[config.mk]
export PLATFORM = asap7
export DESIGN_NAME = spi_core_temporary
export DESIGN_NICKNAME = d
export VERILOG_FILES = /design/src/rtl/spi_core_temporary.sv
export SDC_FILE = /design/constraint.sdc
export NUM_CORES = 1
export LEC_CHECK = 0
export BUFFER_PORTS_ARGS = -buffer_cell BUFx3_ASAP7_75t_R
export CORE_MARGIN = 1
export CORE_UTILIZATION = 55
export CORNER = WC
export CTS_CLUSTER_DIAMETER = 25
export DETAILED_ROUTE_END_ITERATION = 12
export PLACE_DENSITY_LB_ADDON = 0.08
export SETUP_SLACK_MARGIN = 20.0
export SYNTH_ARGS = -nofsm -noshare
export SYNTH_HDL_FRONTEND = slang
export SYNTH_SLANG_ARGS = --single-unit
[constraint.sdc]
# times in ps, capacitances in fF
create_clock -name PCLK -period 405 [get_ports PCLK]
set_input_delay 40.5 -clock PCLK [delete_from_list [all_inputs] [get_ports PCLK]]
set_output_delay 40.5 -clock PCLK [all_outputs]
set_load 10 [all_outputs]
[src/rtl/spi_core_temporary.sv]
// -----------------------------------------------------------------------------
// spi_core_temporary
//
// Bit-level SPI datapath. Serialises an 8-bit transmit byte onto mosi and
// assembles an 8-bit receive byte from miso. The surrounding controller/baud
// generator supplies single-cycle edge qualifiers (flag_* for the receive path,
// flags_* for the transmit path), the mode configuration (cpol, cpha, lsbfe)
// and slave select. No SCLK is produced here; everything runs on PCLK.
//
// Optional feature macro: SPI_CORE_TEMPORARY_DONE_EN
//   When defined, adds output byte_done: a registered one-cycle pulse raised on
//   the shift event that wraps the bit counter from 7 back to 0, marking the
//   end of a complete byte.
// -----------------------------------------------------------------------------
module spi_core_temporary (
    input  logic       PCLK,
    input  logic       PRESETn,
    input  logic       receive_data,
    input  logic       send_data,
    input  logic [7:0] data_mosi,
    input  logic       ss,
    input  logic       cpha,
    input  logic       cpol,
    input  logic       miso,
    input  logic       lsbfe,
    input  logic       flags_low,
    input  logic       flags_high,
    input  logic       flag_low,
    input  logic       flag_high,
    output logic [7:0] data_miso,
`ifdef SPI_CORE_TEMPORARY_DONE_EN
    output logic       byte_done,
`endif
    output logic       mosi
);

    logic [7:0] r_shift_reg;
    logic [7:0] r_temp_reg;
    logic [2:0] r_count;
    logic       r_mosi;

    logic       w_mode_sel;
    logic       w_launch;
    logic       w_shift;
    logic       w_sample;
    logic [2:0] w_idx;

    // Modes 1 and 2 (cpha != cpol) swap which SCLK edge launches and which
    // edge samples/shifts, so the flag pairs are simply crossed over.
    assign w_mode_sel = cpha ^ cpol;
    assign w_launch   = w_mode_sel ? flags_low  : flags_high;
    assign w_shift    = w_mode_sel ? flags_high : flags_low;
    assign w_sample   = w_mode_sel ? flag_high  : flag_low;

    // Bit position addressed by both transmit and receive paths. It is derived
    // from the pre-update count, so an event coinciding with the shift still
    // uses the current bit.
    assign w_idx = lsbfe ? r_count : (3'd7 - r_count);

    // Transmit holding register: reloaded every cycle send_data is high,
    // regardless of slave select.
    // NOTE: sequential state uses non-blocking (<=) assignments so every
    // register samples pre-edge values; blocking here would create order-
    // dependent races between the always_ff blocks.
    always_ff @(posedge PCLK or negedge PRESETn) begin
        if (!PRESETn) begin
            r_shift_reg <= 8'h00;
        end else if (send_data) begin
            r_shift_reg <= data_mosi;
        end
    end

    // Launch the addressed transmit bit onto mosi; mosi holds otherwise.
    always_ff @(posedge PCLK or negedge PRESETn) begin
        if (!PRESETn) begin
            r_mosi <= 1'b0;
        end else if (!ss && w_launch) begin
            r_mosi <= r_shift_reg[w_idx];
        end
    end

    // Capture miso into the addressed receive bit; other bits are untouched
    // and the byte is deliberately not cleared between transfers.
    always_ff @(posedge PCLK or negedge PRESETn) begin
        if (!PRESETn) begin
            r_temp_reg <= 8'h00;
        end else if (!ss && w_sample) begin
            r_temp_reg[w_idx] <= miso;
        end
    end

    // Bit counter: cleared while deselected, advanced on each shift event,
    // wrapping naturally from 7 to 0 at the end of a byte.
    always_ff @(posedge PCLK or negedge PRESETn) begin
        if (!PRESETn) begin
            r_count <= 3'd0;
        end else if (ss) begin
            r_count <= 3'd0;
        end else if (w_shift) begin
            r_count <= r_count + 3'd1;
        end
    end

`ifdef SPI_CORE_TEMPORARY_DONE_EN
    logic r_byte_done;

    // End-of-byte pulse: high for one cycle after the shift that wraps 7 -> 0.
    always_ff @(posedge PCLK or negedge PRESETn) begin
        if (!PRESETn) begin
            r_byte_done <= 1'b0;
        end else begin
            r_byte_done <= !ss && w_shift && (r_count == 3'd7);
        end
    end

    assign byte_done = r_byte_done;
`endif

    assign mosi      = r_mosi;
    assign data_miso = receive_data ? r_temp_reg : 8'h00;

endmodule

[asap7_excerpts/config.mk]
# From asap7/config.mk (excerpt)
# A value set with ?= is a default, which the design's own settings replace.
export DONT_USE_CELLS          = *x1p*_ASAP7* *xp*_ASAP7*
export DONT_USE_CELLS          += SDF* ICG*
export IO_PLACER_H             ?= M4
export IO_PLACER_V             ?= M5
export MIN_ROUTING_LAYER       ?= M2
export MIN_CLK_ROUTING_LAYER   ?= M4
export MAX_ROUTING_LAYER       ?= M7
[asap7_excerpts/tech.lef]
# From asap7/lef/asap7_tech_1x_201209.lef (excerpt)
LAYER M2
  TYPE ROUTING ;
  DIRECTION HORIZONTAL ;
  WIDTH 0.018 ;
  PITCH 0.045 0.036 ;
END M2
LAYER M3
  TYPE ROUTING ;
  DIRECTION VERTICAL ;
  PITCH 0.036 ;
  WIDTH 0.018 ;
END M3
LAYER M4
  TYPE ROUTING ;
  DIRECTION HORIZONTAL ;
  PITCH 0.048 ;
  WIDTH 0.024 ;
END M4
LAYER M5
  TYPE ROUTING ;
  DIRECTION VERTICAL ;
  PITCH 0.048 ;
  WIDTH 0.024 ;
END M5
LAYER M6
  TYPE ROUTING ;
  DIRECTION HORIZONTAL ;
  PITCH 0.064 ;
  WIDTH 0.032 ;
END M6
LAYER M7
  TYPE ROUTING ;
  DIRECTION VERTICAL ;
  PITCH 0.064 ;
  WIDTH 0.032 ;
  TYPE ROUTING ;
  DIRECTION VERTICAL ;
END M7
# From asap7/lef/asap7sc7p5t_28_R_1x_220121a.lef (excerpt)
SITE asap7sc7p5t
  CLASS CORE ;
  SIZE 0.054 BY 0.270 ;
END asap7sc7p5t
[asap7_excerpts/setRC.tcl]
# From asap7/setRC.tcl (excerpt)
# Resistance in kohm and capacitance in fF, per um of wire. Final timing uses extracted values instead.
set_layer_rc -layer M2 -resistance 4.62311E-02 -capacitance 1.84542E-01
set_layer_rc -layer M3 -resistance 3.63251E-02 -capacitance 1.53955E-01
set_layer_rc -layer M4 -resistance 2.03083E-02 -capacitance 1.89434E-01
set_layer_rc -layer M5 -resistance 1.93005E-02 -capacitance 1.71593E-01
set_layer_rc -layer M6 -resistance 1.18619E-02 -capacitance 1.76146E-01
set_layer_rc -layer M7 -resistance 1.25311E-02 -capacitance 1.47030E-01
set_wire_rc -signal -resistance 3.23151E-02 -capacitance 1.73323E-01
set_wire_rc -clock -resistance 5.13971E-02 -capacitance 1.44549E-01
[asap7_excerpts/cells.lib]
/* Parts of the Liberty data used for synthesis and timing (excerpt, values as in the source).
   Cells: for some kinds of gate, the type with the most instances after synthesis. Some cells of
   the worst setup path after layout are included. Delay tables are given for some arcs of that
   path. The other tables are samples, cut to their first index points. All files have the units and
   conditions of the first. Everything else is left out. */
/* asap7/lib/NLDM/asap7sc7p5t_AO_RVT_SS_nldm_211120.lib.gz */
library (asap7sc7p5t_AO_RVT_SS_nldm_211120) {
  delay_model : table_lookup;
  capacitive_load_unit (1,ff);
  leakage_power_unit : "1pW";
  time_unit : "1ps";
  voltage_unit : "1V";
  nom_temperature : 100;
  nom_voltage : 0.63;
  operating_conditions (PVT_0P63V_100C) {
    process : 1;
    temperature : 100;
    voltage : 0.63;
  }
  cell (AO21x1_ASAP7_75t_R) {
    area : 0.08748;
    leakage_power () {
      value : 1595.57;
    }
    pin (Y) {
      direction : output;
      function : "(A1 * A2) + (B)";
    }
    pin (A1) {
      direction : input;
      capacitance : 0.514506;
      rise_capacitance : 0.514506;
      fall_capacitance : 0.50706;
    }
    pin (A2) {
      direction : input;
      capacitance : 0.528252;
      rise_capacitance : 0.528014;
      fall_capacitance : 0.528252;
    }
    pin (B) {
      direction : input;
      capacitance : 0.529141;
      rise_capacitance : 0.525341;
      fall_capacitance : 0.529141;
    }
  }
}
/* asap7/lib/NLDM/asap7sc7p5t_INVBUF_RVT_SS_nldm_220122.lib.gz */
library (asap7sc7p5t_INVBUF_RVT_SS_nldm_211120) {
  lu_table_template (delay_template_7x7_x1) {
    variable_1 : input_net_transition;
    variable_2 : total_output_net_capacitance;
  }
  cell (INVx1_ASAP7_75t_R) {
    area : 0.04374;
    leakage_power () {
      value : 707.158;
    }
    pin (Y) {
      direction : output;
      function : "!A";
    }
    pin (A) {
      direction : input;
      capacitance : 0.578766;
      rise_capacitance : 0.578766;
      fall_capacitance : 0.578112;
    }
  }
  cell (INVx3_ASAP7_75t_R) {
    area : 0.0729;
    pin (Y) {
      direction : output;
      function : "!A";
      timing () {
        related_pin : "A";
        timing_sense : negative_unate;
        timing_type : combinational;
        cell_fall (delay_template_7x7_x1) {
          index_1 ("5, 10, 20, 40, 80, 160, 320");
          index_2 ("1.44, 2.88, 5.76, 11.52, 23.04, 46.08, 92.16");
          values ( \
            "6.6227, 9.01092, 13.7301, 23.0647, 41.7038, 78.8235, 153.192", \
            "8.48408, 10.7849, 15.5199, 24.868, 43.4394, 80.6075, 154.987", \
            "11.2209, 14.3869, 19.3142, 28.6378, 47.1749, 84.3335, 158.761", \
            "14.9617, 19.5175, 26.2252, 36.3408, 54.9979, 92.0915, 166.119", \
            "19.9924, 26.2912, 36.0137, 49.9321, 70.5074, 107.595, 181.751", \
            "26.8484, 35.6306, 49.2485, 68.9588, 97.2567, 138.824, 212.603", \
            "35.8842, 48.1267, 66.9776, 94.812, 134.175, 191.672, 275.878" \
          );
        }
      }
    }
    pin (A) {
      direction : input;
      capacitance : 1.64217;
      rise_capacitance : 1.64217;
      fall_capacitance : 1.6398;
    }
  }
}
/* asap7/lib/NLDM/asap7sc7p5t_OA_RVT_SS_nldm_211120.lib.gz */
library (asap7sc7p5t_OA_RVT_SS_nldm_211120) {
  lu_table_template (delay_template_7x7_x1) {
    variable_1 : input_net_transition;
    variable_2 : total_output_net_capacitance;
  }
  cell (OA21x2_ASAP7_75t_R) {
    area : 0.10206;
    pin (Y) {
      direction : output;
      function : "(A1 * B) + (A2 * B)";
      timing () {
        related_pin : "A2";
        timing_sense : positive_unate;
        timing_type : combinational;
        cell_fall (delay_template_7x7_x1) {
          index_1 ("5, 10, 20, 40, 80, 160, 320");
          index_2 ("1.44, 2.88, 5.76, 11.52, 23.04, 46.08, 92.16");
          values ( \
            "36.3542, 41.6425, 50.3107, 65.4492, 93.8916, 149.887, 261.491", \
            "37.5115, 42.8057, 51.4947, 66.6282, 95.089, 151.069, 262.691", \
            "40.2472, 45.5464, 54.2292, 69.3836, 97.8438, 153.856, 265.462", \
            "46.4492, 51.7218, 60.1648, 75.3019, 103.77, 159.76, 271.35", \
            "56.8295, 62.3002, 71.2346, 86.4536, 114.849, 170.728, 282.341", \
            "70.5312, 76.339, 85.5369, 101.148, 129.934, 185.633, 297.183", \
            "88.6394, 95.0506, 104.884, 120.912, 149.792, 206.081, 318.103" \
          );
        }
      }
    }
    pin (A1) {
      direction : input;
      capacitance : 0.513005;
      rise_capacitance : 0.508331;
      fall_capacitance : 0.513005;
    }
    pin (A2) {
      direction : input;
      capacitance : 0.542924;
      rise_capacitance : 0.542924;
      fall_capacitance : 0.542145;
    }
    pin (B) {
      direction : input;
      capacitance : 0.531608;
      rise_capacitance : 0.531608;
      fall_capacitance : 0.525547;
    }
  }
}
/* asap7/lib/NLDM/asap7sc7p5t_SEQ_RVT_SS_nldm_220123.lib */
library (asap7sc7p5t_SEQ_RVT_SS_nldm_220123) {
  lu_table_template (delay_template_7x7) {
    variable_1 : input_net_transition;
    variable_2 : total_output_net_capacitance;
  }
  power_lut_template (passive_power_template_7x1) {
    variable_1 : input_transition_time;
  }
  cell (DFFASRHQNx1_ASAP7_75t_R) {
    area : 0.37908;
    leakage_power () {
      value : 4004.39;
    }
    pin (QN) {
      direction : output;
      function : "IQN";
      timing () {
        related_pin : "CLK";
        timing_sense : non_unate;
        timing_type : rising_edge;
        cell_rise (delay_template_7x7) {
          index_1 ("5, 10, 20, 40, 80, 160, 320");
          index_2 ("0.72, 1.44, 2.88, 5.76, 11.52, 23.04, 46.08");
          values ( \
            "75.4111, 83.5419, 97.0244, 119.339, 158.132, 232.379, 380.235", \
            "77.2531, 85.3986, 98.8772, 121.191, 159.987, 234.236, 382.081", \
            "80.9714, 89.1247, 102.605, 124.919, 163.711, 237.961, 385.814", \
            "87.9139, 96.0466, 109.524, 131.846, 170.7, 245.036, 392.446", \
            "98.813, 106.946, 120.426, 142.748, 181.592, 255.913, 403.476", \
            "114.235, 122.371, 135.837, 158.144, 196.988, 271.286, 418.959", \
            "135.732, 143.872, 157.338, 179.663, 218.5, 292.651, 440.443" \
          );
        }
      }
    }
    pin (CLK) {
      direction : input;
      capacitance : 0.433982;
      rise_capacitance : 0.433982;
      fall_capacitance : 0.433396;
      internal_power () {
        when : "(!D * !RESETN * !SETN * !QN)";
        rise_power (passive_power_template_7x1) {
          index_1 ("5, 10");
          values ( \
            "0.212268, 0.210696" \
          );
        }
      }
    }
    pin (D) {
      direction : input;
      capacitance : 0.527811;
      rise_capacitance : 0.527811;
      fall_capacitance : 0.521693;
    }
    pin (RESETN) {
      direction : input;
      capacitance : 0.704025;
      rise_capacitance : 0.704025;
      fall_capacitance : 0.701066;
    }
    pin (SETN) {
      direction : input;
      capacitance : 1.02641;
      rise_capacitance : 1.02641;
      fall_capacitance : 1.0259;
    }
    ff (IQN,IQNN) {
      clear : "!SETN";
      clocked_on : "CLK";
      next_state : "!D";
      preset : "!RESETN";
    }
  }
}
/* asap7/lib/NLDM/asap7sc7p5t_SIMPLE_RVT_SS_nldm_211120.lib.gz */
library (asap7sc7p5t_SIMPLE_RVT_SS_nldm_211120) {
  power_lut_template (power_template_7x7_x1) {
    variable_1 : input_transition_time;
    variable_2 : total_output_net_capacitance;
  }
  cell (NAND2x1_ASAP7_75t_R) {
    area : 0.08748;
    leakage_power () {
      value : 1019.9;
    }
    pin (Y) {
      direction : output;
      function : "(!A) + (!B)";
      internal_power () {
        related_pin : "B";
        rise_power (power_template_7x7_x1) {
          index_1 ("5, 10");
          index_2 ("0.72, 1.44");
          values ( \
            "0.154834, 0.159677", \
            "0.148475, 0.154539" \
          );
        }
      }
    }
    pin (A) {
      direction : input;
      capacitance : 0.924899;
      rise_capacitance : 0.924899;
      fall_capacitance : 0.89242;
    }
    pin (B) {
      direction : input;
      capacitance : 0.924444;
      rise_capacitance : 0.924352;
      fall_capacitance : 0.924444;
    }
  }
}
Word level (Yosys, flattened, before mapping)
Index checks and enable logic that the tools add are counted.
{ "classes": {"add_sub_neg": 2, "order_cmp": 2, "n_mux": 12, "bitwise_logic": 1, "n_reduce_logical": 5} }
{ "ops": {"columns": ["op", "n"], "rows": [
  ["3-bit 2-to-1 mux", 3],
  ["8-bit bitwise mux", 1],
  ["8-bit 2-to-1 mux", 1],
  ["1-bit 2-to-1 mux", 5],
  ["3-bit by 4-bit less-than comparator with 1-bit output, second input constant", 1],
  ["3-bit by 1-bit adder with 3-bit output, second input constant", 1],
  ["1-bit binary-select mux with 3-bit select", 1],
  ["1-bit demux with 3-bit select", 1],
  ["3-bit by 1-bit greater-or-equal comparator with 1-bit output, second input constant", 1],
  ["1-bit logical AND", 3],
  ["3-bit subtractor, first input constant", 1],
  ["2-bit nonzero test", 1],
  ["1-bit logical NOT", 1],
  ["1-bit XOR", 1]
]} }
{ "totals": {"ff_bits": 20, "in_bits": 21, "output_inout_bits": 9, "word_cells": 26} }

Depth between registers and ports, before layout
{ "logic_depth": {"ltp_word": 7, "depth_mapped": 6, "depth_no_buf": 5} }

Least setup slack after synthesis
Ideal clock, no wire load.
{ "synth_path": {"path_type": "reg2reg", "startpoint": "reg r_count[0]", "endpoint": "reg r_mosi (netlist: mosi)", "setup_ps": 11.9, "arrival_time_ps": 346.7, "required_time_ps": 393.1, "slack_ps": 46.4, "path_stages_with_launch": 7, "path_buffers": 2, "cell_sequence": "DFFASRHQNx1 > BUFx12f > BUFx12f > OA211x2 > OA22x2 > OA33x2 > OA21x2"} }
{ "synth_between": {"elab_chain_len": 4} }
{ "synth_rtl": {"columns": ["element", "line_no", "source"], "rows": [
  ["from (decl)", "39", "logic [2:0] r_count;"],
  ["from (signal assigned)", "100", "r_count <= r_count + 3'd1;"],
  ["3-bit subtractor", "58", "assign w_idx = lsbfe ? r_count : (3'd7 - r_count);"],
  ["3-bit 2-to-1 mux (*)", "58", null],
  ["1-bit binary-select mux with 3-bit select (*)", "78", "r_mosi <= r_shift_reg[w_idx];"],
  ["1-bit 2-to-1 mux (not written as such) (*)", "78", null],
  ["to (signal assigned)", "78", null],
  ["to (decl)", "40", "logic r_mosi;"]
]} }
Mark *: on every way between the ends. The rest lies on a longest branch, timed or not. The select of a mux whose other input is x is not followed.
A chain may end at the register's enable or synchronous reset.

Worst setup path after layout
{ "layout_path": {"startpoint": "reg r_count[1]", "endpoint": "reg r_mosi (netlist: mosi)"} }
The elaborated chain is that of the path after synthesis.

The excerpt's cells in the synthesized netlist
{ "synth_cells_by_type": {"columns": ["cell", "n", "area_um2"], "rows": [
  ["NAND2x1", 23, 2.012],
  ["DFFASRHQNx1", 20, 7.582],
  ["INVx1", 17, 0.744],
  ["AO21x1", 16, 1.400],
  ["OA21x2", 2, 0.204],
  ["INVx3", 1, 0.073],
  ["types not in the excerpt (18)", 76, 8.106],
  ["total", 155, 20.120]
]} }

Cell delays on the worst setup path of the routed design
Loads are pin plus wire capacitance. Wire resistance can move a delay away from a plain table lookup.
{ "layout_path_start": {"path_type": "reg2reg", "launch_clock_arrival_ps": 69.0} }
{ "layout_arcs": {"columns": ["cell", "pins", "edges", "input_wire_delay_ps", "input_slew_ps", "fanout", "load_cap_fF", "cell_delay_ps", "out_arrival_ps"], "rows": [
  ["DFFASRHQNx1", "CLK to QN", "rise to rise", 0.0, 52.6, 6, 4.61, 126.1, 195.2],
  ["INVx3", "A to Y", "rise to fall", 0.4, 88.7, 9, 5.84, 37.4, 233.0],
  ["OA211x2", "C to Y", "fall to fall", 0.1, 41.1, 1, 0.53, 64.1, 297.2],
  ["OA22x2", "B1 to Y", "fall to fall", 0.0, 19.7, 1, 0.70, 40.4, 337.6],
  ["OA33x2", "A3 to Y", "fall to fall", 0.1, 14.9, 1, 0.67, 59.1, 396.8],
  ["OA21x2", "A2 to Y", "fall to fall", 0.0, 22.4, 1, 0.75, 38.4, 435.3]
]} }
{ "layout_capture": {"arrival_time_ps": 435.4, "required_time_ps": 473.9, "slack_ps": 38.5} }

==> flow_metrics.py <==
metrics = {
    "cells_and_area": {
        "nFillCells": 198,
        "drive_gt1_frac": 0.390,
        "nets": 235,
        "num_antenna_cells": 0,
        "areaGrowthSynthToFinish_pct": 24.7,
        "utilization": 0.705,
    },
    "setup_path": {
        "r2r_slack_ps": 39,
        "worstPathArrival_ps": 435,
        "required_ps": 474,
        "criticalPathCategory": "reg -> reg",
        "cp_slowest_cell": "DFFASRHQNx1",
        "worst_setup_path_start_kind": "flop",
        "rr_endpoint": "mosi$_DFFE_PN0P_",
        "crit_chain": "INVx3, OA211x2, OA22x2, OA33x2, OA21x2",
        "cp-end-kind": "flop",
        "rr_startpoint": "r_count[1]$_DFFE_PN0P_",
        "r2r_cells": 5,
        "critPathMaxStageDelay_ps": 126,
        "crit_path_max_fanout": 9,
        "crit_start": "r_count[1]$_DFFE_PN0P_",
    },
    "logic_synthesis": {
        "yosysUniqueCellTypes": 24,
        "seq_area_frac_synth": 0.377,
        "async_flop_share": 1.00,
        "synth.cell_area_sq_um": 20.1,
        "yosys.area.top_type_share": 0.377,
        "synth_top_area_cell": "DFFASRHQNx1",
        "synth.avg_cell_area_sq_um": 0.130,
        "postSynthCellCount": 155,
        "synth_flop_cell": "DFFASRHQNx1",
        "synthTopCellsByArea": "DFFASRHQNx1 (38%), NAND2x1 (10%), AO21x1 (7.0%), AND2x2 (6.1%), AND3x1 (4.3%)",
        "ys_seq_elements": 20,
        "ys_warn_count": 1,
    },
    "die": {
        "ios": 30,
        "dieArea_sq_um": 64.8,
        "start_util": 0.565,
        "die_y_um": 8.05,
        "fp-row-count": 22,
        "die_w_um": 8.05,
        "coreArea_sq_um": 35.6,
    },
    "route": {
        "drtAntennaViolNets": 0,
        "via_per_inst": 5.65,
        "vias": 1452,
        "postRouteWirelength_um": 338,
        "firstDrtPassIters": 3,
        "drc": 0,
        "initialDrtViolationCount": 39,
        "wl_per_cell_um": 1.32,
    },
    "global_route": {
        "gr-total-overflow": 0,
        "grt_pass1_wl_um": 583,
        "track_usage": 0.0680,
        "grt_pass1_vias": 1421,
        "grt_max_degree": 21,
    },
    "sta": {
        "max_freq_mhz": 2730,
        "setup_violations": 0,
        "rsz0062_at_grt": "false",
        "fin_ws_ps": 38.5,
        "slew_headroom": 0.574,
        "timing.final.crit_share": 0.905,
        "maxSlewViolCount": 0,
        "finalHoldViolCount": 0,
        "fin_crit_ps": 366,
        "tns_ps": 0,
        "tightest_slew_ps": 136,
        "fin_skew_ps": 6.02,
    },
    "clock_network": {
        "clkTransAtPathRegs_ps": 53,
        "cts_tree": "built",
        "postCtsSetupRepairBufs": 0,
        "cts_root_buf": "BUFx2",
        "clockBufferDepth": 2,
        "ctsResizeCount": 0,
        "ctsHoldBuffers": 12,
        "numCtsBuffers": 3,
        "insertion_delay_ps": 69,
        "cts.sinks": 20,
        "htree_levels": 1,
    },
    "power_and_ir_drop": {
        "ir_drop_mv": 1.97,
        "p_per_area_nw_per_um2": 5790,
        "finalPower_mw": 0.145,
        "p_leak_nw": 260,
    },
    "place": {
        "dp_hpwl_um": 262,
        "io_buffers": 29,
        "place.gp.congestion": 0.478,
        "dpl_worst_slack_ps": 47.1,
    },
    "min_path": {
        "min_from": "ss",
        "min_path_type": "in -> reg",
        "min_to": "r_count[0]$_DFFE_PN0P_",
        "whs_path_depth": 4,
    },
    "status": {
        "outcome": "finished clean",
    },
    "run": {
        "maxCapViolCount": 0,
    },
}
## cell usage after synthesis, drive strengths merged, types with 2 or more instances
library cell,instances
NAND2,23
DFFASRHQN,20
AND4,4
XNOR2,4
OA22,2
AND2,14
NOR2,9
OA21,2
OA211,7
BUF,9
OR3,5
OR2,2
OAI21,5
AO21,16
INV,18
XOR2,2
AND3,10
## cells by family (layout without fill, tap and decap cells)
family / Yosys count / in the layout / synth area share
AOI/OAI and AO/OA: 34 / 34 / 0.177
xor gates and xnor gates: 6 / 6 / 0.0478
buffers and inverters: 27 / 66 / 0.102
DFF: 20 / 20 / 0.377
other: 1 / 20 / 0.00217
and+or+nand+nor: 67 / 67 / 0.294
## power breakdown
group | internal [mW] | switching, mW
Clock | 0.0125 | 0.0140
Sequential | 0.0481 | 0.00452
Combinational | 0.0286 | 0.0372
## worst max path at each step
stage	slack [ps]	endpoint	depth (start not counted)
after floorplan	46	mosi$_DFFE_PN0P_	6
after global placement	51	mosi$_DFFE_PN0P_	5
after detailed placement	47	mosi$_DFFE_PN0P_	5
after CTS	40	mosi$_DFFE_PN0P_	5
after global routing	28	r_temp_reg[5]$_DFFE_PN0P_	5
final	39	mosi$_DFFE_PN0P_	5
## metal layers
metal	routed length [um]	part of all wire	GRT usage
M6	0	0	0
M5	15	0.044	0.0311
M2	118	0.35	0.132
M4	29	0.086	0.0239
M7	0	0	0
M3	175	0.52	0.145
## layout make-up
type / count / area (sq um) / share of cell area
clock buffers: 4 / 0.394 / 0.0157
inverters: 18 / 0.816 / 0.0325
flip-flops and latches: 20 / 7.58 / 0.302
multi-input cells: 107 / 10.4 / 0.416
well taps: 44 / 1.28 / 0.0511
tie cells: 20 / 0.875 / 0.0349
repair buffers: 44 / 3.70 / 0.148
## worst max-delay path: cells and delay by family (launching register included)
family | cells | cell delay [ps]
AOI/OAI and AO/OA | 4 | 202
buffers and inverters | 1 | 37
DFF | 1 | 126
## layout by cell type, fill, tap and decap left out, drive strengths merged, types with 2 or more instances in the layout
| cell | instances |
|---|---|
| AND4 | 4 |
| AND2 | 14 |
| OAI21 | 5 |
| AND3 | 10 |
| OA211 | 7 |
| NAND2 | 23 |
| BUF | 48 |
| OA22 | 2 |
| NOR2 | 9 |
| OA21 | 2 |
| OR3 | 5 |
| TIEHI | 20 |
| INV | 18 |
| XNOR2 | 4 |
| XOR2 | 2 |
| OR2 | 2 |
| AO21 | 16 |
| DFFASRHQN | 20 |
## metrics by stage
| step | hold slack [ps] | cells | instance area [sq um] |
|---|---|---|---|
| CTS | 11.5 | 257 | 25.1 |
| global route | 8.52 | 257 | 25.1 |
| floorplan | 12.3 | 174 | 21.0 |
| finish | 13.6 | 257 | 25.1 |
| detailed placement | 53.9 | 241 | 23.8 |
| global placement | 53.3 | 241 | 23.8 |
No activity file was read; power rests on OpenSTA's default activity.
